[src/rtl/control_packet_receiver_pkg.sv]
// Shared framing constants, receiver state encoding and default sizing
// for the switch control-port packet receiver.
package control_packet_receiver_pkg;

  localparam logic [7:0] CTRL_HEADER  = 8'hFF;
  localparam logic [7:0] CTRL_TRAILER = 8'h55;
  localparam int         DEFAULT_MAX_LEN = 64;

  typedef enum logic [2:0] {
    ST_HUNT    = 3'd0,
    ST_DA      = 3'd1,
    ST_SA      = 3'd2,
    ST_LEN     = 3'd3,
    ST_PAYLOAD = 3'd4,
    ST_PARITY  = 3'd5,
    ST_DELIVER = 3'd6
  } rx_state_t;

endpackage

[src/rtl/ctrl_payload_buffer.sv]
// Payload store: one write port and one asynchronous read port over a
// MAX_LEN x 8 register array.
module ctrl_payload_buffer
  import control_packet_receiver_pkg::*;
#(
  parameter int MAX_LEN = DEFAULT_MAX_LEN,
  parameter int IDX_W   = 6
) (
  input  logic             clock,
  input  logic             wr_en,
  input  logic [IDX_W-1:0] wr_idx,
  input  logic [7:0]       wr_data,
  input  logic [IDX_W-1:0] rd_idx,
  output logic [7:0]       rd_data
);

  logic [7:0] mem [MAX_LEN];

  always_ff @(posedge clock) begin
    if (wr_en) begin
      mem[wr_idx] <= wr_data;
    end
  end

  assign rd_data = mem[rd_idx];

endmodule

[src/rtl/control_packet_receiver.sv]
// Control-port receiver: hunts for the header, checks length and parity,
// buffers the payload and replays DA/SA/LEN/payload on a valid/ready stream.
module control_packet_receiver
  import control_packet_receiver_pkg::*;
#(
  parameter int MAX_LEN = DEFAULT_MAX_LEN,
  parameter int CNT_W   = 8
) (
  input  logic             clock,
  input  logic             reset_n,
  input  logic [7:0]       data_in,
  input  logic             sw_enable_in,
  output logic             read_out,
  output logic             out_valid,
  output logic [7:0]       out_data,
  output logic             out_sop,
  output logic             out_last,
  input  logic             out_ready,
  output logic             err_parity,
  output logic             err_length,
  output logic [CNT_W-1:0] good_count,
  output logic [CNT_W-1:0] drop_count
);

  localparam int         IDX_W     = (MAX_LEN > 1) ? $clog2(MAX_LEN) : 1;
  localparam logic [7:0] MAX_LEN_B = 8'(MAX_LEN);

  function automatic logic [CNT_W-1:0] sat_inc(input logic [CNT_W-1:0] v);
    return (&v) ? v : v + 1'b1;
  endfunction

  rx_state_t  state;
  logic [7:0] pay_idx;
  logic [8:0] beat;
  logic [7:0] da, sa, len, par;

  logic [8:0] nb, nb_sub;
  logic       nb_last;
  logic [7:0] rd_data;
  logic       wr_en;
  logic       accept;

  assign accept   = sw_enable_in;
  assign read_out = (state == ST_HUNT);
  assign wr_en    = (state == ST_PAYLOAD) && accept;

  // Beat numbering: 0 = DA, 1 = SA, 2 = LEN, 3+k = payload byte k.
  assign nb      = beat + 9'd1;
  assign nb_sub  = nb - 9'd3;
  assign nb_last = (nb == 9'd2) ? (len == 8'd0)
                 : ((nb >= 9'd3) && ((nb_sub + 9'd1) == {1'b0, len}));

  ctrl_payload_buffer #(.MAX_LEN(MAX_LEN), .IDX_W(IDX_W)) u_buf (
    .clock  (clock),
    .wr_en  (wr_en),
    .wr_idx (pay_idx[IDX_W-1:0]),
    .wr_data(data_in),
    .rd_idx (nb_sub[IDX_W-1:0]),
    .rd_data(rd_data)
  );

  // Captured header fields and running parity; no reset needed.
  always_ff @(posedge clock) begin
    if (accept) begin
      case (state)
        ST_DA:      begin da  <= data_in; par <= data_in;       end
        ST_SA:      begin sa  <= data_in; par <= par ^ data_in; end
        ST_LEN:     begin len <= data_in; par <= par ^ data_in; end
        ST_PAYLOAD: par <= par ^ data_in;
        default:    ;
      endcase
    end
  end

  always_ff @(posedge clock or negedge reset_n) begin
    if (!reset_n) begin
      state      <= ST_HUNT;
      pay_idx    <= 8'd0;
      beat       <= 9'd0;
      out_valid  <= 1'b0;
      out_data   <= 8'd0;
      out_sop    <= 1'b0;
      out_last   <= 1'b0;
      err_parity <= 1'b0;
      err_length <= 1'b0;
      good_count <= '0;
      drop_count <= '0;
    end else begin
      err_parity <= 1'b0;
      err_length <= 1'b0;
      case (state)
        ST_HUNT: if (accept && data_in == CTRL_HEADER) state <= ST_DA;
        ST_DA:   if (accept) state <= ST_SA;
        ST_SA:   if (accept) state <= ST_LEN;
        ST_LEN: begin
          if (accept) begin
            if (data_in > MAX_LEN_B) begin
              err_length <= 1'b1;
              drop_count <= sat_inc(drop_count);
              state      <= ST_HUNT;
            end else if (data_in == 8'd0) begin
              state <= ST_PARITY;
            end else begin
              pay_idx <= 8'd0;
              state   <= ST_PAYLOAD;
            end
          end
        end
        ST_PAYLOAD: begin
          if (accept) begin
            pay_idx <= pay_idx + 8'd1;
            if (({1'b0, pay_idx} + 9'd1) == {1'b0, len}) state <= ST_PARITY;
          end
        end
        ST_PARITY: begin
          if (accept) begin
            if (data_in == par) begin
              out_valid <= 1'b1;
              out_data  <= da;
              out_sop   <= 1'b1;
              out_last  <= 1'b0;
              beat      <= 9'd0;
              state     <= ST_DELIVER;
            end else begin
              err_parity <= 1'b1;
              drop_count <= sat_inc(drop_count);
              state      <= ST_HUNT;
            end
          end
        end
        ST_DELIVER: begin
          if (out_valid && out_ready) begin
            if (out_last) begin
              out_valid  <= 1'b0;
              out_sop    <= 1'b0;
              out_last   <= 1'b0;
              good_count <= sat_inc(good_count);
              state      <= ST_HUNT;
            end else begin
              beat     <= nb;
              out_sop  <= 1'b0;
              out_last <= nb_last;
              out_data <= (nb == 9'd1) ? sa : (nb == 9'd2) ? len : rd_data;
            end
          end
        end
        default: state <= ST_HUNT;
      endcase
    end
  end

endmodule

[config.mk]
export PLATFORM = ihp-sg13g2
export DESIGN_NAME = control_packet_receiver
export DESIGN_NICKNAME = d
export VERILOG_FILES = /design/src/rtl/control_packet_receiver_pkg.sv /design/src/rtl/ctrl_payload_buffer.sv /design/src/rtl/control_packet_receiver.sv
export SDC_FILE = /design/constraint.sdc
export NUM_CORES = 1
export LEC_CHECK = 0
export ABC_AREA = 1
export BUFFER_PORTS_ARGS = -buffer_cell sg13g2_buf_2
export CAP_MARGIN = 10
export CORE_UTILIZATION = 41
export DETAILED_ROUTE_END_ITERATION = 8
export GPL_TIMING_DRIVEN = 0
export MAX_ROUTING_LAYER = Metal4
export PLACE_DENSITY = 0.68
export SYNTH_ARGS = -nofsm -noshare
export SYNTH_HDL_FRONTEND = slang
export SYNTH_SLANG_ARGS = --single-unit
export TNS_END_PERCENT = 10
[constraint.sdc]
create_clock -name clock -period 2.79 [get_ports clock]
set_input_delay 0.1395 -clock clock [delete_from_list [all_inputs] [get_ports clock]]
set_output_delay 0.1395 -clock clock [all_outputs]
set_load 0.05 [all_outputs]
[ihp-sg13g2_excerpts/config.mk]
# Some lines of ihp-sg13g2/config.mk
# The design's config.mk overrides what is set with ?=.
export DONT_USE_CELLS += \
sg13g2_lgcp_1 \
sg13g2_sighold \
sg13g2_slgcp_1 \
sg13g2_dfrbp_2
export IO_PLACER_V ?= Metal2
export IO_PLACER_H ?= Metal3
export CORE_MARGIN ?= 17.5
export PLACE_DENSITY ?= 0.65
export MIN_ROUTING_LAYER    ?= Metal2
export MAX_ROUTING_LAYER    ?= Metal5
[ihp-sg13g2_excerpts/tech.lef]
# Some lines of ihp-sg13g2/lef/sg13g2_tech.lef
LAYER Metal2
  TYPE ROUTING ;
  DIRECTION VERTICAL ;
  PITCH 0.48 ;
  WIDTH 0.20 ;
END Metal2
LAYER Metal3
  TYPE ROUTING ;
  DIRECTION HORIZONTAL ;
  PITCH 0.42 ;
  WIDTH 0.20 ;
END Metal3
LAYER Metal4
  TYPE ROUTING ;
  DIRECTION VERTICAL ;
  PITCH 0.48 ;
  WIDTH 0.20 ;
END Metal4
LAYER Metal5
  TYPE ROUTING ;
  DIRECTION HORIZONTAL ;
  PITCH 0.42 ;
  WIDTH 0.20 ;
END Metal5
# Some lines of ihp-sg13g2/lef/sg13g2_stdcell.lef
SITE CoreSite
  CLASS CORE ;
  SIZE 0.48 BY 3.78 ;
END CoreSite
[ihp-sg13g2_excerpts/setRC.tcl]
# Some lines of ihp-sg13g2/setRC.tcl
# kohm/um and pF/um, for estimates until the routed wires are extracted.
set_layer_rc -layer Metal2 -resistance 2.53519E-03 -capacitance 1.69121E-04
set_layer_rc -layer Metal3 -resistance 1.54329E-03 -capacitance 1.82832E-04
set_layer_rc -layer Metal4 -resistance 6.31424E-04 -capacitance 1.66454E-04
set_layer_rc -layer Metal5 -resistance 6.84051E-04 -capacitance 8.57431E-05
set_wire_rc -signal -resistance 2.07259E-03 -capacitance 1.73072E-04
set_wire_rc -clock -resistance 2.48603E-03 -capacitance 1.44812E-04
[ihp-sg13g2_excerpts/cells.lib]
/* An excerpt, not the whole library; the values are those that the flow read. Cells: for some kinds
   of gate, the type with the most instances after synthesis (run 1). It also covers part of the
   worst setup path after synthesis (run 1). Delay tables are given for some arcs of that path.
   Everything else is left out. */
/* ihp-sg13g2/lib/sg13g2_stdcell_typ_1p20V_25C.lib */
library (sg13g2_stdcell_typ_1p20V_25C) {
  delay_model : table_lookup;
  capacitive_load_unit (1,pf);
  leakage_power_unit : "1pW";
  time_unit : "1ns";
  voltage_unit : "1V";
  input_threshold_pct_fall : 50;
  input_threshold_pct_rise : 50;
  nom_temperature : 25;
  nom_voltage : 1.2;
  output_threshold_pct_fall : 50;
  output_threshold_pct_rise : 50;
  slew_lower_threshold_pct_fall : 20;
  slew_lower_threshold_pct_rise : 20;
  slew_upper_threshold_pct_fall : 80;
  slew_upper_threshold_pct_rise : 80;
  operating_conditions (sg13g2_stdcell_typ_1p20V_25C) {
    process : 1;
    temperature : 25;
    voltage : 1.2;
  }
  lu_table_template (TIMING_DELAY_7x7ds1) {
    variable_1 : input_net_transition;
    variable_2 : total_output_net_capacitance;
  }
  cell (sg13g2_buf_4) {
    area : 14.5152;
    pin (X) {
      direction : "output";
      function : "A";
      timing () {
        related_pin : "A";
        timing_sense : positive_unate;
        timing_type : combinational;
        cell_fall (TIMING_DELAY_7x7ds1) {
          index_1 ("0.0186, 0.0966, 0.174, 0.3294, 0.6408, 1.263, 2.5074");
          index_2 ("0.001, 0.0936, 0.156, 0.2592, 0.432, 0.72, 1.2");
          values ( \
            "0.0624446, 0.126646, 0.162059, 0.219971, 0.3164, 0.47678, 0.744084", \
            "0.0998451, 0.165055, 0.200625, 0.258456, 0.354944, 0.515315, 0.782426", \
            "0.124525, 0.191821, 0.227359, 0.285247, 0.381483, 0.541902, 0.809068", \
            "0.159644, 0.231784, 0.267445, 0.325087, 0.421314, 0.581694, 0.848629", \
            "0.206049, 0.287523, 0.324136, 0.381138, 0.476863, 0.636349, 0.903047", \
            "0.260422, 0.356317, 0.393672, 0.451581, 0.546171, 0.704788, 0.970741", \
            "0.316414, 0.433542, 0.476436, 0.536923, 0.632485, 0.792146, 1.05667" \
          );
        }
      }
    }
    pin (A) {
      direction : "input";
      capacitance : 0.00370215;
    }
  }
  cell (sg13g2_dfrbpq_1) {
    area : 48.9888;
    cell_leakage_power : 510.516;
    pin (Q) {
      direction : "output";
      function : "IQ";
    }
    pin (CLK) {
      direction : "input";
      capacitance : 0.00276968;
    }
    pin (D) {
      direction : "input";
      capacitance : 0.00141962;
    }
    pin (RESET_B) {
      direction : "input";
      capacitance : 0.00508666;
    }
    ff (IQ,IQN) {
      clear : "RESET_B'";
      clocked_on : "CLK";
      next_state : "D";
    }
  }
  cell (sg13g2_inv_1) {
    area : 5.4432;
    cell_leakage_power : 63.0032;
    pin (Y) {
      direction : "output";
      function : "!(A)";
    }
    pin (A) {
      direction : "input";
      capacitance : 0.00286745;
    }
  }
  cell (sg13g2_nand2_1) {
    area : 7.2576;
    cell_leakage_power : 81.2456;
    pin (Y) {
      direction : "output";
      function : "!(A*B)";
    }
    pin (A) {
      direction : "input";
      capacitance : 0.00288593;
    }
    pin (B) {
      direction : "input";
      capacitance : 0.00297812;
    }
  }
  cell (sg13g2_nand2_2) {
    area : 10.8864;
    pin (Y) {
      direction : "output";
      function : "!(A*B)";
      timing () {
        related_pin : "B";
        timing_sense : negative_unate;
        timing_type : combinational;
        cell_fall (TIMING_DELAY_7x7ds1) {
          index_1 ("0.0186, 0.0966, 0.174, 0.3294, 0.6408, 1.263, 2.5074");
          index_2 ("0.001, 0.0468, 0.078, 0.1296, 0.216, 0.36, 0.6");
          values ( \
            "0.0335398, 0.133185, 0.199677, 0.309473, 0.493418, 0.799786, 1.31017", \
            "0.0573555, 0.170153, 0.237361, 0.347459, 0.53152, 0.838136, 1.34871", \
            "0.0707263, 0.201703, 0.271956, 0.383336, 0.567648, 0.874229, 1.38559", \
            "0.0874377, 0.253501, 0.332187, 0.450887, 0.638709, 0.946017, 1.45676", \
            "0.109149, 0.33448, 0.431088, 0.567201, 0.771483, 1.08904, 1.60204", \
            "0.141235, 0.454795, 0.580609, 0.752435, 0.993675, 1.34648, 1.8855", \
            "0.190172, 0.620193, 0.797667, 1.02807, 1.33693, 1.76615, 2.37824" \
          );
        }
      }
    }
    pin (A) {
      direction : "input";
      capacitance : 0.00559162;
    }
    pin (B) {
      direction : "input";
      capacitance : 0.00571313;
    }
  }
  cell (sg13g2_nor2_1) {
    area : 7.2576;
    cell_leakage_power : 82.9235;
    pin (Y) {
      direction : "output";
      function : "!(A+B)";
    }
    pin (A) {
      direction : "input";
      capacitance : 0.00304068;
    }
    pin (B) {
      direction : "input";
      capacitance : 0.00291906;
    }
  }
  cell (sg13g2_nor2_2) {
    area : 10.8864;
    pin (Y) {
      direction : "output";
      function : "!(A+B)";
      timing () {
        related_pin : "B";
        timing_sense : negative_unate;
        timing_type : combinational;
        cell_fall (TIMING_DELAY_7x7ds1) {
          index_1 ("0.0186, 0.0966, 0.174, 0.3294, 0.6408, 1.263, 2.5074");
          index_2 ("0.001, 0.0234, 0.039, 0.0648, 0.108, 0.18, 0.3");
          values ( \
            "0.0197571, 0.0476104, 0.0650549, 0.0937577, 0.141823, 0.221673, 0.354802", \
            "0.0386333, 0.0870498, 0.10944, 0.141944, 0.191559, 0.271936, 0.405015", \
            "0.0485818, 0.112864, 0.141504, 0.180362, 0.23623, 0.320312, 0.454285", \
            "0.060578, 0.150354, 0.188545, 0.239802, 0.308881, 0.40617, 0.549165", \
            "0.0757694, 0.202549, 0.257308, 0.327136, 0.420615, 0.5438, 0.714947", \
            "0.0931214, 0.270547, 0.349765, 0.451501, 0.580804, 0.751288, 0.973879", \
            "0.108972, 0.352664, 0.46555, 0.612956, 0.803258, 1.04346, 1.35258" \
          );
        }
      }
    }
    pin (A) {
      direction : "input";
      capacitance : 0.00580332;
    }
    pin (B) {
      direction : "input";
      capacitance : 0.00560432;
    }
  }
  cell (sg13g2_o21ai_1) {
    area : 9.072;
    cell_leakage_power : 126.64;
    pin (Y) {
      direction : "output";
      function : "!((A1+A2)*B1)";
    }
    pin (A1) {
      direction : "input";
      capacitance : 0.00337155;
    }
    pin (A2) {
      direction : "input";
      capacitance : 0.0033406;
    }
    pin (B1) {
      direction : "input";
      capacitance : 0.00320963;
    }
  }
}
# ---- Word-level counts from Yosys, hierarchy flattened
# Memory sizes are Yosys's and may differ from the RTL's.
# Index checks and enable logic that the tools add are counted.
dict set report totals {
  input_bits 12
  mem_bits_rw 512
  elab_cells 137
  ff_bits 81
  memories 1
  output_inout_bits 30
}
# name words word_bits read_ports rd_clocked_by_memory_dff write_ports line_no
set memory_table {}
lappend memory_table {u_buf.mem 64 8 1 0 1 ctrl_payload_buffer.sv:17} ;# logic [7:0] mem [MAX_LEN];
dict set report op_classes {
  n_eq_ne 27
  n_bitwise 2
  n_addsub 7
  muxes 58
  order_cmp 2
  reduce_logical 25
}
# operator count
set op_table {}
lappend op_table {{2-to-1 mux 8 bit} 15}
lappend op_table {{case mux 8 bit (2 select lines)} 4}
lappend op_table {{2-to-1 mux 9 bit} 4}
lappend op_table {{2-to-1 mux 3 bit} 11}
lappend op_table {{!= test 2 bit, second input constant} 13}
lappend op_table {{adder 8 x 1 -> 8 bit, second input constant} 3}
lappend op_table {{case mux 3 bit (7 select lines)} 1}
lappend op_table {{AND reduction 5 bit} 4}
lappend op_table {{2-to-1 mux 1 bit} 19}
lappend op_table {{adder 9 x 1 -> 9 bit, second input constant} 2}
lappend op_table {{== test 9 x 8 -> 1 bit} 2}
lappend op_table {{case mux 9 bit (2 select lines)} 1}
lappend op_table {{logical NOT 8 bit} 2}
lappend op_table {{AND reduction 8 bit} 2}
lappend op_table {{adder 8 x 1 -> 9 bit, second input constant} 1}
lappend op_table {{== test 3 bit, second input constant} 3}
lappend op_table {{== test 9 x 1 -> 1 bit, second input constant} 1}
lappend op_table {{== test 9 x 2 -> 1 bit, second input constant} 1}
lappend op_table {{greater-or-equal comparator 9 x 2 -> 1 bit, second input constant} 1}
lappend op_table {{AND reduction 9 bit} 1}
lappend op_table {{subtractor 9 x 2 -> 9 bit, second input constant} 1}
lappend op_table {{== test 8 bit} 1}
lappend op_table {{== test 8 bit, second input constant} 1}
lappend op_table {{> comparator 8 x 7 -> 1 bit, second input constant} 1}
lappend op_table {{other kinds (12)} 26}

# ---- Longest topological paths before layout
# Gate-level depths: netlist (run 1).
dict set report logic_depth {
  depth_word 9
  mapped_depth 21
  mapped_depth_nobuf 16
}

# ---- Hierarchy
# Synthesis (run 1) repeated with hierarchy kept, for this count alone.
dict set report hier_totals {
  cells_unflattened 3699
  hier_area_um2 57944.3
}
# module instances area_each_um2 seq_area_each_um2 cells_each
set modules_own_cells {}
lappend modules_own_cells {ctrl_payload_buffer 1 49351.7 25082.3 3097}
lappend modules_own_cells {control_packet_receiver 1 8592.6 3968.1 602}

# ---- Least setup slack after synthesis (run 1)
# OpenSTA, ideal clock, no wires.
dict set report synth_path {
  path_kind {flip-flop to flip-flop}
  start {register beat[0]}
  end {register out_data[5]}
  setup_ns 0.122
  arrival_time_ns 1.444
  n_path_buf 4
  setup_slack_ns 1.224
  path_stages_with_launch 17
  period_less_slack_ns 1.566
  required_ns 2.668
  cell_sequence {dfrbpq_1 > buf_8 > nand2_2 > nor3_2 > nand3_1 > buf_4 > nor2_2 > xnor2_1 > nor3_2 > nand3_1 > buf_8 > buf_16 > nor2_2 > nor2_2 > nand2_1 > nand2_2 > a21oi_2}
}
dict set report synth_via {
  elab_chain_len 8
  elab_cells_between_ends 10
  classes_between {add/sub: 2; eq/ne: 2; mux: 5; memory: 1}
}
# item line_no
set synth_rtl {}
lappend synth_rtl {{start, declared} control_packet_receiver.sv:34} ;# logic [8:0] beat;
lappend synth_rtl {{start signal, assigned} control_packet_receiver.sv:140} ;# beat <= nb;
lappend synth_rtl {{adder 9 x 1 -> 9 bit (*)} control_packet_receiver.sv:48} ;# assign nb = beat + 9'd1;
lappend synth_rtl {{subtractor 9 x 2 -> 9 bit} control_packet_receiver.sv:49} ;# assign nb_sub = nb - 9'd3;
lappend synth_rtl {{memory (64 x 8 bit)} --}
lappend synth_rtl {{2-to-1 mux 8 bit} control_packet_receiver.sv:143} ;# out_data <= (nb == 9'd1) ? sa : (nb == 9'd2) ? len : rd_data;
lappend synth_rtl {{2-to-1 mux 8 bit (*)} control_packet_receiver.sv:143}
lappend synth_rtl {{2-to-1 mux 8 bit (*)} control_packet_receiver.sv:133} ;# if (out_last) begin
lappend synth_rtl {{2-to-1 mux 8 bit (*)} control_packet_receiver.sv:132} ;# if (out_valid && out_ready) begin
lappend synth_rtl {{case mux 8 bit (2 select lines) (*)} control_packet_receiver.sv:91} ;# case (state)
lappend synth_rtl {{end signal, assigned} control_packet_receiver.sv:143}
lappend synth_rtl {{end, declared} control_packet_receiver.sv:15} ;# output logic [7:0] out_data,
# Mark *: on every way between the ends. The rest lies on a longest branch, timed or not. The select of a mux whose other input is x is not followed.
# A chain may end at the register's enable or synchronous reset.

# ---- Worst setup path in the final report (run 1)
dict set report layout_path {
  start {register beat[1]}
  end {register out_data[5]}
}
# Same word-level chain as after synthesis.

# ---- Cells and area after synthesis (run 1), for the excerpt's cell types
# cell count total_area_um2
set synth_cells_by_type {}
lappend synth_cells_by_type {nand2_1 1156 8389.8}
lappend synth_cells_by_type {o21ai_1 729 6613.5}
lappend synth_cells_by_type {dfrbpq_1 593 29050.4}
lappend synth_cells_by_type {inv_1 231 1257.4}
lappend synth_cells_by_type {nor2_1 196 1422.5}
lappend synth_cells_by_type {buf_4 144 2090.2}
lappend synth_cells_by_type {nand2_2 15 163.3}
lappend synth_cells_by_type {nor2_2 10 108.9}
lappend synth_cells_by_type {{types not in the excerpt (24)} 578 5979.7}
lappend synth_cells_by_type {total 3652 55075.5}

# ---- Cell delays on the worst setup path before layout (run 1)
# OpenSTA, ideal clock, no wires.
dict set report synth_path_start {
  path_kind {flip-flop to flip-flop}
  launch_clk_at_ns 0.0000
}
# cell pins edge_in_out input_slew_ns output_load_pF arc_delay_ns t_out_ns
set synth_path_arcs {}
lappend synth_path_arcs {dfrbpq_1 CLK->Q rise->rise 0.0000 0.0087 0.1698 0.1698}
lappend synth_path_arcs {buf_8 A->X rise->rise 0.0467 0.0217 0.0777 0.2474}
lappend synth_path_arcs {nand2_2 B->Y rise->fall 0.0256 0.0138 0.0639 0.3113}
lappend synth_path_arcs {nor3_2 C->Y fall->rise 0.0540 0.0162 0.1264 0.4377}
lappend synth_path_arcs {nand3_1 A->Y rise->fall 0.1395 0.0036 0.0964 0.5341}
lappend synth_path_arcs {buf_4 A->X fall->fall 0.0744 0.0160 0.0997 0.6338}
lappend synth_path_arcs {nor2_2 B->Y fall->rise 0.0291 0.0080 0.0558 0.6897}
lappend synth_path_arcs {xnor2_1 B->Y rise->fall 0.0526 0.0169 0.1240 0.8137}
lappend synth_path_arcs {nor3_2 C->Y fall->rise 0.1174 0.0088 0.1102 0.9240}
lappend synth_path_arcs {nand3_1 A->Y rise->fall 0.1045 0.0084 0.1207 1.0446}
lappend synth_path_arcs {buf_8 A->X fall->fall 0.1044 0.0338 0.1145 1.1591}
lappend synth_path_arcs {buf_16 A->X fall->fall 0.0310 0.0338 0.0748 1.2340}
lappend synth_path_arcs {nor2_2 B->Y fall->rise 0.0227 0.0058 0.0468 1.2808}
lappend synth_path_arcs {nor2_2 B->Y rise->fall 0.0462 0.0029 0.0294 1.3101}
lappend synth_path_arcs {nand2_1 B->Y fall->rise 0.0183 0.0057 0.0397 1.3498}
lappend synth_path_arcs {nand2_2 A->Y rise->fall 0.0392 0.0059 0.0446 1.3944}
lappend synth_path_arcs {a21oi_2 A1->Y fall->rise 0.0370 0.0014 0.0497 1.4441}
dict set report synth_path_end {
  arrival_time_ns 1.4441
  required_ns 2.6678
  setup_slack_ns 1.2238
}

==> results of run 1 <==
cells in the final DEF, fill, tap and decap left out, types with 29 or more instances in the layout:
master and count:
buf_4 160, nor2_1 194, nor2b_1 57, dfrbpq_1 593, tiehi 544, buf_1 285
o21ai_1 729, xnor2_1 47, buf_16 99, buf_2 121, nand2_1 1152, nand3_1 134
a21oi_1 38, inv_1 232, buf_8 29
where the power goes:
group	internal (mW)	switching, mW
registers	12.4	0.209
clock network	5.10	2.66
logic	1.63	3.66
total	19.1	6.53
critical path: stages, from the launching register on:
cell,delay [ns]
dfrbpq_1,0.19
buf_8,0.08
buf_8,0.07
buf_1,0.19
nand2_1,0.10
buf_4,0.13
nand2_2,0.05
buf_4,0.10
buf_2,0.14
nand2_1,0.07
buf_2,0.10
buf_8,0.09
buf_2,0.15
buf_4,0.12
buf_2,0.12
nand2_1,0.05
nand3_1,0.17
nand3_1,0.08
nand2_1,0.14
nand2_1,0.07
nand3_1,0.13
nand2_1,0.09
nand2_2,0.06
a21oi_2,0.05
area by class of cell:
type	instances	area share, %
sequential	593	44.3
buffer	339	6.27
clock buffer	98	6.77
inverter	235	1.97
timing repair buffer	260	3.28
tie	544	6.01
clock inverter	1	0.00829
multi-input combinational	2484	31.4
cell usage after synthesis, drive strengths merged, types with 3 or more instances:
cell    count
nand2    1171
o21ai     729
dfrbpq    593
buf       339
inv       235
nor2      206
nand3     134
nor2b      57
xnor2      47
a21oi      46
nor3       29
a22oi      16
and2       15
nor4       14
xor2       10
and3        3
nand4       3
metrics by stage:
| stage | std cells | hold slack, ns | setup TNS, ns | worst slack (ns) |
|---|---|---|---|---|
| final | 4554 | 0.0571 | 0 | 0.126 |
| after global routing | 4554 | 0.0105 | 0 | 0.00292 |
| after CTS | 4554 | 0.000210 | 0 | 0.00347 |
| after detailed placement | 4452 | 0.280 | -3.35 | -0.445 |
| after global placement | 4227 | 0.275 | 0 | 0.478 |
| after floorplan | 4195 | 0.237 | 0 | 1.22 |
worst min-delay path by stage:
stage,endpoint,slack (ns)
6_report,len[6]$_DFFE_PP_,0.06
2_1_floorplan,beat[0]$_DFFE_PN0P_,0.24
3_5_place_dp,u_buf.mem[24][2]$_DFFE_PP_,0.28
4_1_cts,len[6]$_DFFE_PP_,0.0002
3_3_place_gp,u_buf.mem[29][0]$_DFFE_PP_,0.27
5_1_grt,len[0]$_DFFE_PP_,0.01
logic make-up (layout without fill, tap and decap cells):
logic type | count (synthesis) | count (layout) | synth area share (%)
and+or+nand+nor | 1634 | 1634 | 22.7
AOI/OAI and AO/OA | 793 | 793 | 13.2
DFF | 593 | 593 | 52.7
buffers and inverters | 574 | 933 | 9.81
xor gates and xnor gates | 57 | 57 | 1.50
other | 1 | 544 | 0.0132
routing by layer:
metal	global-route usage, %	wire [microns]	share of wire (%)	vias up
Metal5	-	0	0	-
Metal4	0.638	9990	6.9	0
Metal1	-	-	-	13400
Metal3	19.3	66900	46	1050
Metal2	26.6	67400	47	12800
flip-flops by register name, indices dropped and copies added (netlist names):
name	cells
par	8
pay_idx	8
u_buf.mem	512
out_data	8
out_valid	1
good_count	8
beat	9
out_last	1
out_sop	1
sa	8
drop_count	8
err_parity	1
da	8
err_length	1
state	3
len	8
timing repair:
item / in CTS / in global routing
gates resized for setup: 30 / 40
setup endpoints to repair: 8 / 8
hold buffers: 3 / 0
pin swaps: 0 / 4
endpoints found under the hold margin: 3 / 0
==> flow_summary.ini, run 1 <==
[status]
status = complete, but fails checks
violations = max-fanout violations

[detailed_routing]
drc = 0
vias_per_cell = 5.97
ant_nets = 0
wl_per_cell_microns = 31.7
drt-initial-drc-count = 2075
wirelength_microns = 144000
vias = 27200
first_pass_iters = 5

[sta]
rsz0062_at_grt = no
worst_slew_pin_slew_ns = 0.416
hold_viol_final = 0
layout_min_cycle_time_ns = 2.66
fmax_ghz = 0.375
timing.slew.headroom_pct = 83.4
drv_slew = 0
drv_fanout = 1
worst_clock_skew_ns = 0.00926
setup_viol = 0
period_share_pct = 95.5

[finish]
fillers = 7738
drive_above_1_share_pct = 10.1
multi_input_area_sq_um = 20600
finalNetCount = 4561
final-seq-area_sq_um = 29100
utilization_pct = 49.4
antenna_cells = 0
fin_area_sq_um = 65600
area_delta_synth_final_pct = 19.2

[cts]
cts_tree = built
cts_root_buf = buf_16
clk_latency_ns = 0.34
clockBufferDepth = 3
cts_setup_buffers = 0
clock_sinks = 593
cts_buffers = 92
cts.htree.levels = 4
path_clk_slew_ns = 0.03

[floorplan]
dieArea_sq_um = 161000
core_sq_um = 133000
die_height_microns = 402
io_pins = 42
initial_utilization_pct = 41.4
num_rows = 96
nWellTaps = 0
die_x_microns = 402

[worst_setup_path]
crit_path_end = out_data[5]$_DFFE_PN0P_
start_kind = flip-flop
required_ns = 3.01
worstPathArrival_ns = 2.89
reg2reg_setup_slack_ns = 0.13
ff2ff_path_depth = 23
r2r_end = out_data[5]$_DFFE_PN0P_
cp_max_fo = 8
crit_path_start = beat[1]$_DFFE_PN0P_
r2r-start = beat[1]$_DFFE_PN0P_
criticalPathCategory = flip-flop to flip-flop
cp-end-kind = flip-flop

[synth]
yosys_register_bits = 593
yosys_warnings = 1
netlist_instances = 3652
avgSynthCellArea_sq_um = 15.1
ys_types = 32
synth_ff_type = dfrbpq_1
yosysTopAreaCellShare_pct = 52.7
synthTopCellsByArea = dfrbpq_1 53%, nand2_1 15%, o21ai_1 12%, buf_4 3.8%, nor2_1 2.6%
synth_top_cell_by_area = dfrbpq_1
synth.cell_area_sq_um = 55100
yosysSeqAreaShare_pct = 52.7

[grt]
overflow = 0
antenna_found_initial = 1
grt_util_all_layers_pct = 15.8
grt_max_degree = 17
grt_pass1_vias = 26300
grt_pass1_wl_microns = 206000

[worst_hold_path]
worstHoldPathCells = 3
min_from = data_in[6]
min_path_type = primary input to flip-flop

[power]
worst_ir_drop_vdd_v = 0.0154
leakagePower_nw = 4540
power_mw = 25.7
p_per_area_nw_per_um2 = 391

[placement]
place.gp.congestion = 0.613
portBuffers = 32
place_hpwl_microns = 112000
dpl_cell_area_sq_um = 60900

[run]
drv_cap = 0
No activity file was read; power rests on OpenSTA's default activity.
==> run 2: changes to the inputs <==
Settings changed: CORE_UTILIZATION 41 to 55, PLACE_DENSITY 0.68 to 0.87, SYNTH_HIERARCHICAL set to 1.
Clock period 2.79 ns to 2.28 ns, I/O delays scaled along.
==> flow_summary.ini, run 2 <==
[placement]
place.gp.congestion = 0.767
place_hpwl_microns = 132000
portBuffers = 41
dpl_cell_area_sq_um = 64100
placed_cells = 4532

[synth]
netlist_instances = 3699
avgSynthCellArea_sq_um = 15.7
synth_common_cells = 1080 x nand2_1, 610 x o21ai_1, 593 x dfrbpq_1
synth_ff_type = dfrbpq_1
synthTopCellsByArea = dfrbpq_1 50%, nand2_1 14%, o21ai_1 9.6%, nand3_1 5.9%, buf_8 4.2%
yosysSeqAreaShare_pct = 50.1
yosysMostFrequentCell = nand2_1
yosys_register_bits = 593
yosys_warnings = 4
synth_top_cell_by_area = dfrbpq_1
synth.cell_area_sq_um = 57900
yosysTopAreaCellShare_pct = 50.1
ys_types = 33

[grt]
grt_use_metal4_pct = 5.07
grt_busiest_layer = Metal2
grt_use_metal2_pct = 41.5
use_metal3_pct = 27.8
grt_pass1_wl_microns = 256000
grt_util_all_layers_pct = 25.0
antenna_found_initial = 0
grt_pass1_vias = 29400
grt_max_degree = 17
overflow = 0

[worst_setup_path]
ff2ff_path_depth = 22
criticalPathCategory = flip-flop to flip-flop
worstPathArrival_ns = 2.88
cp-end-kind = flip-flop
start_kind = flip-flop
cp_max_fo = 8
required_ns = 2.52

[worst_hold_path]
min_path_type = primary input to flip-flop
worstHoldPathCells = 3

[detailed_routing]
ant_nets = 0
vias = 32700
wl_metal3_microns = 78800
drc = 73
drt-initial-drc-count = 5235
first_pass_iters = 9
wl_metal2_microns = 71200
wl_metal4_microns = 36300
wl_per_cell_microns = 39.4
vias_per_cell = 6.90
wirelength_microns = 186000

[floorplan]
core_sq_um = 104000
die_height_microns = 360
die_x_microns = 360
io_pins = 42
num_rows = 85
dieArea_sq_um = 129000
initial_utilization_pct = 55.7
nWellTaps = 0

[cts]
cts_tree = built
cts_root_buf = buf_16
clockBufferDepth = 3
cts.htree.levels = 4
clock_sinks = 593
cts_buffers = 92
path_clk_slew_ns = 0.02
clk_latency_ns = 0.37

[sta]
worst_slew_pin_slew_ns = 0.556
fmax_ghz = 0.378
worst_clock_skew_ns = 0.0368
hold_viol_final = 0
drv_fanout = 1
timing.slew.headroom_pct = 77.8
rsz0062_at_grt = yes
layout_min_cycle_time_ns = 2.64
setup_viol = 9
setup_slack_ns = -0.364
period_share_pct = 116
drv_slew = 0

[finish]
antenna_cells = 0
fin_area_sq_um = 71400
area_delta_synth_final_pct = 23.2
multi_input_area_sq_um = 21900
final-seq-area_sq_um = 29100
utilization_pct = 68.6
top_register = u_buf/mem
final_cells = 4733
largest_reg_flops = 512
layout_common_cells = 1044 x nand2_1, 610 x o21ai_1, 590 x dfrbpq_1
final_common_cell = nand2_1
finalNetCount = 4740
fillers = 4587
drive_above_1_share_pct = 13.6
top_regs = u_buf/mem (512), beat (9)

[power]
leakagePower_nw = 2620
p_per_area_nw_per_um2 = 385
worst_ir_drop_vdd_v = 0.0104

[status]
status = complete, but fails checks
violations = design-rule violations, max-fanout violations, negative setup slack

[run]
drv_cap = 0
==> run 2: cell types whose count changed in the layout (fill, tap and decap cells not counted), moves of 54 or more <==
cell and delta:
buf_8 +114, inv_1 -61, nand2b_1 +137, buf_16 +54
nand3_1 +240, a21oi_1 +54, o21ai_1 -119, nor2_1 -96
nand2_1 -108
==> run 2: metal layers <==
layer	share of wire, %	vias to the layer above
Metal5	0	-
Metal4	19	0
Metal3	42	3826
Metal2	38	14800
Metal1	-	14000
==> run 2: what timing repair did <==
action,CTS,global route
resized for setup,308,42
hold buffers,2,0
endpoints found under the hold margin,3,0
setup buffers,95,25
endpoints found under the setup margin,8,189
pin swaps,75,44
==> run 2: final timing paths <==
check	end	startpoint	slack, ns
worst min-delay path	sa[1]$_DFFE_PP_	data_in[1]	0.05
worst max register to register	out_data[2]$_DFFE_PN0P_	beat[0]$_DFFE_PN0P_	-0.36
max in group asynchronous	state[1]$_DFFE_PN0P_	reset_n	1.58
worst max-delay path	out_data[2]$_DFFE_PN0P_	beat[0]$_DFFE_PN0P_	-0.36
min in group asynchronous	beat[6]$_DFFE_PN0P_	reset_n	0.08
worst min register to register	u_buf/mem[13][3]$_DFFE_PP_	u_buf/mem[13][3]$_DFFE_PP_	0.28
==> run 2: cell families after synthesis <==
group	synth area share [%]
AND/OR/NAND/NOR	25.1
AO/OA/AOI/OAI	11.3
flip-flops	50.1
buffers and inverters	12.3
XOR/XNOR	1.10
other	0.0251
==> run 2: worst max-delay path, cell delays in order, from the launching register on <==
cell,delay [ns]
dfrbpq_2,0.20
buf_16,0.08
nand2_2,0.08
nor2_2,0.14
nor2_2,0.07
nor2_2,0.09
nand2_2,0.08
nand2_2,0.12
buf_16,0.11
buf_8,0.08
buf_8,0.09
buf_8,0.10
buf_16,0.08
buf_8,0.09
buf_16,0.08
nand3_1,0.21
nand3_1,0.10
nand3_1,0.21
nand2_2,0.13
nand2_1,0.09
nand3_1,0.08
nand2b_2,0.06
a22oi_1,0.08
==> run 2: final cells by class <==
class	count	area share, %
flip-flops and latches	593	40.7
plain buffers	338	8.78
multi-input cells	2578	30.7
clock buffers	98	6.23
tie cells	544	5.53
inverters	186	1.49
repair buffers	395	6.56
clock inverters	1	0.00762
==> run 2: power breakdown <==
| part | switching, mW | internal [mW] |
|---|---|---|
| logic | 1.83 | 0.859 |
| registers | 0.296 | 15.0 |
| clock network | 3.26 | 6.24 |
| total | 5.39 | 22.1 |
==> run 2: metrics by stage <==
step / power, mW / setup slack (ns) / hold slack, ns / setup TNS [ns]
floorplan: 17.0 / 0.411 / 0.211 / 0
global placement: 17.7 / -0.252 / 0.274 / -1.39
detailed placement: 17.9 / -1.68 / 0.278 / -11.71
CTS: 27.2 / -0.0828 / 0.00927 / -0.553
global route: 28.0 / -0.299 / 0.0274 / -2.17
finish: 27.5 / -0.364 / 0.0512 / -2.34
==> run 3: changes to the inputs <==
Settings changed: ABC_AREA 1 to not set.
==> flow_summary.ini, run 3 <==
[status]
status = complete, but fails checks
violations = max-fanout violations

[placement]
place_hpwl_microns = 91300
placed_cells = 2881
portBuffers = 32
place.gp.congestion = 0.638

[floorplan]
initial_utilization_pct = 55.4
die_x_microns = 347
die_height_microns = 347
io_pins = 42
num_rows = 82
core_sq_um = 96600
dieArea_sq_um = 120000
nWellTaps = 0

[detailed_routing]
vias_per_cell = 6.93
vias = 20900
wl_per_cell_microns = 42.2
wirelength_microns = 127000
ant_nets = 0
first_pass_iters = 5
drc = 0
drt-initial-drc-count = 1826

[synth]
synth_ff_type = dfrbpq_1
yosysTopAreaCellShare_pct = 54.3
synthTopCellsByArea = dfrbpq_1 54%, mux2_1 20%, mux4_1 9.2%, buf_4 2.0%, o21ai_1 1.8%
synth_common_cells = 593 x dfrbpq_1, 576 x mux2_1, 129 x mux4_1
synth_top_cell_by_area = dfrbpq_1
yosysMostFrequentCell = dfrbpq_1
ys_types = 38
synth.cell_area_sq_um = 53500
yosysSeqAreaShare_pct = 54.3
yosys_warnings = 4
yosys_register_bits = 593
avgSynthCellArea_sq_um = 24.7
netlist_instances = 2169

[cts]
clock_sinks = 593
path_clk_slew_ns = 0.02
clockBufferDepth = 3
clk_latency_ns = 0.33
cts.htree.levels = 4
cts_buffers = 92
cts_root_buf = buf_16
cts_tree = built

[sta]
drv_fanout = 1
hold_viol_final = 0
setup_viol = 0
timing.slew.headroom_pct = 80.2
setup_tns_ns = 0
layout_min_cycle_time_ns = 2.21
rsz0062_at_grt = no
period_share_pct = 97.1
fmax_ghz = 0.452
worst_clock_skew_ns = 0.00671
drv_slew = 0
worst_slew_pin_slew_ns = 0.495

[grt]
grt_max_degree = 17
grt_pass1_wl_microns = 180000
grt_util_all_layers_pct = 18.4
antenna_found_initial = 2
overflow = 0
grt_pass1_vias = 20800

[power]
worst_ir_drop_vdd_v = 0.0128
power_mw = 33.0
p_per_area_nw_per_um2 = 512
leakagePower_nw = 2560

[finish]
area_delta_synth_final_pct = 20.2
final-seq-area_sq_um = 29100
finalNetCount = 3015
layout_common_cells = 590 x dfrbpq_1, 576 x mux2_1, 544 x tiehi
utilization_pct = 66.7
final_common_cell = dfrbpq_1
antenna_cells = 0
top_register = u_buf/mem
drive_above_1_share_pct = 13.0
fillers = 3895
multi_input_area_sq_um = 21200
top_regs = u_buf/mem (512), beat (9)
largest_reg_flops = 512
final_cells = 3008

[worst_hold_path]
min_path_type = primary input to flip-flop

[worst_setup_path]
criticalPathCategory = flip-flop to flip-flop
worstPathBufferInverterCount = 7
cp_top_family = buffers and inverters
start_kind = flip-flop
worstPathArrival_ns = 2.43
cp_max_fo = 8
path_cells = buf_8 -> inv_1 -> buf_8 -> buf_4 -> buf_2 -> buf_2 -> buf_4 -> nand2b_1 -> o21ai_1 -> a221oi_1 -> a21o_2 -> mux2_1 -> nand2_1 -> o21ai_1
cp-end-kind = flip-flop
required_ns = 2.50
critical_path.max_stage_delay_ns = 0.23
slowest_stage = a221oi_1

[run]
drv_cap = 0
==> run 3: cell count changes after synthesis, moves of 129 or more <==
cell,change
mux4_1,+129
nand2_1,-1016
o21ai_1,-505
nand3_1,-341
mux2_1,+576
inv_1,-149
==> run 3: timing repair <==
item,in CTS,in global routing
setup endpoints to repair,417,318
pin swaps,14,17
setup buffers,11,14
hold endpoints to repair,9,0
hold buffers,7,0
resized for setup,108,47
==> run 3: routing by layer <==
metal   GRT usage [%]  vias to the layer above  wire (microns)
Metal5              -                        -               0
Metal4           1.08                        0           10100
Metal3           20.6                     1114           54600
Metal2           33.1                    10200           62200
Metal1              -                     9547               -
==> run 3: final timing paths <==
path | from | end | slack, ns | depth (start not counted)
worst max-delay path | beat[1]$_DFFE_PN0P_ | out_data[2]$_DFFE_PN0P_ | 0.07 | 14
worst max register to register | beat[1]$_DFFE_PN0P_ | out_data[2]$_DFFE_PN0P_ | 0.07 | 14
worst min register to register | sa[7]$_DFFE_PP_ | sa[7]$_DFFE_PP_ | 0.29 | 2
max in group asynchronous | reset_n | drop_count[0]$_DFFE_PN0P_ | 1.51 | 4
min in group asynchronous | reset_n | out_valid$_DFFE_PN0P_ | 0.22 | 2
worst min-delay path | data_in[6] | len[6]$_DFFE_PP_ | 0.07 | 3
==> run 3: kinds of logic after synthesis <==
logic type             count (synthesis)  synth area share [%]
flip-flops                           593                  54.3
XOR/XNOR                              41                  1.11
multiplexers                         705                  28.7
AO/OA/AOI/OAI                        202                  3.77
other                                  2                0.0271
AND/OR/NAND/NOR                      350                  5.84
buffers and inverters                276                  6.29
==> run 3: per-stage QoR <==
| step | hold WS [ns] | setup slack, ns | instance area, sq um |
|---|---|---|---|
| global route | 0.0436 | 0.00253 | 64400 |
| detailed placement | 0.279 | -1.91 | 58800 |
| CTS | 0.0254 | 0.00437 | 64000 |
| global placement | 0.278 | -0.163 | 57800 |
| finish | 0.0730 | 0.0653 | 64400 |
| floorplan | 0.211 | 0.531 | 57500 |
==> run 3: worst min-delay path, cell delays in order <==
cell,delay [ns]
buf_2,0.11
nand2_1,0.09
o21ai_1,0.05
==> run 3: area by class of cell <==
type / count / share of cell area, %
repair buffers: 202 / 3.37
tie cells: 544 / 6.13
plain buffers: 245 / 5.31
clock buffers: 98 / 6.91
clock inverters: 1 / 0.00846
flip-flops and latches: 593 / 45.1
inverters: 27 / 0.242
multi-input cells: 1298 / 32.9
==> run 3: power breakdown <==
group / switching (mW) / internal [mW]
combinational: 3.81 / 4.42
clock: 3.20 / 6.24
sequential: 0.320 / 15.0
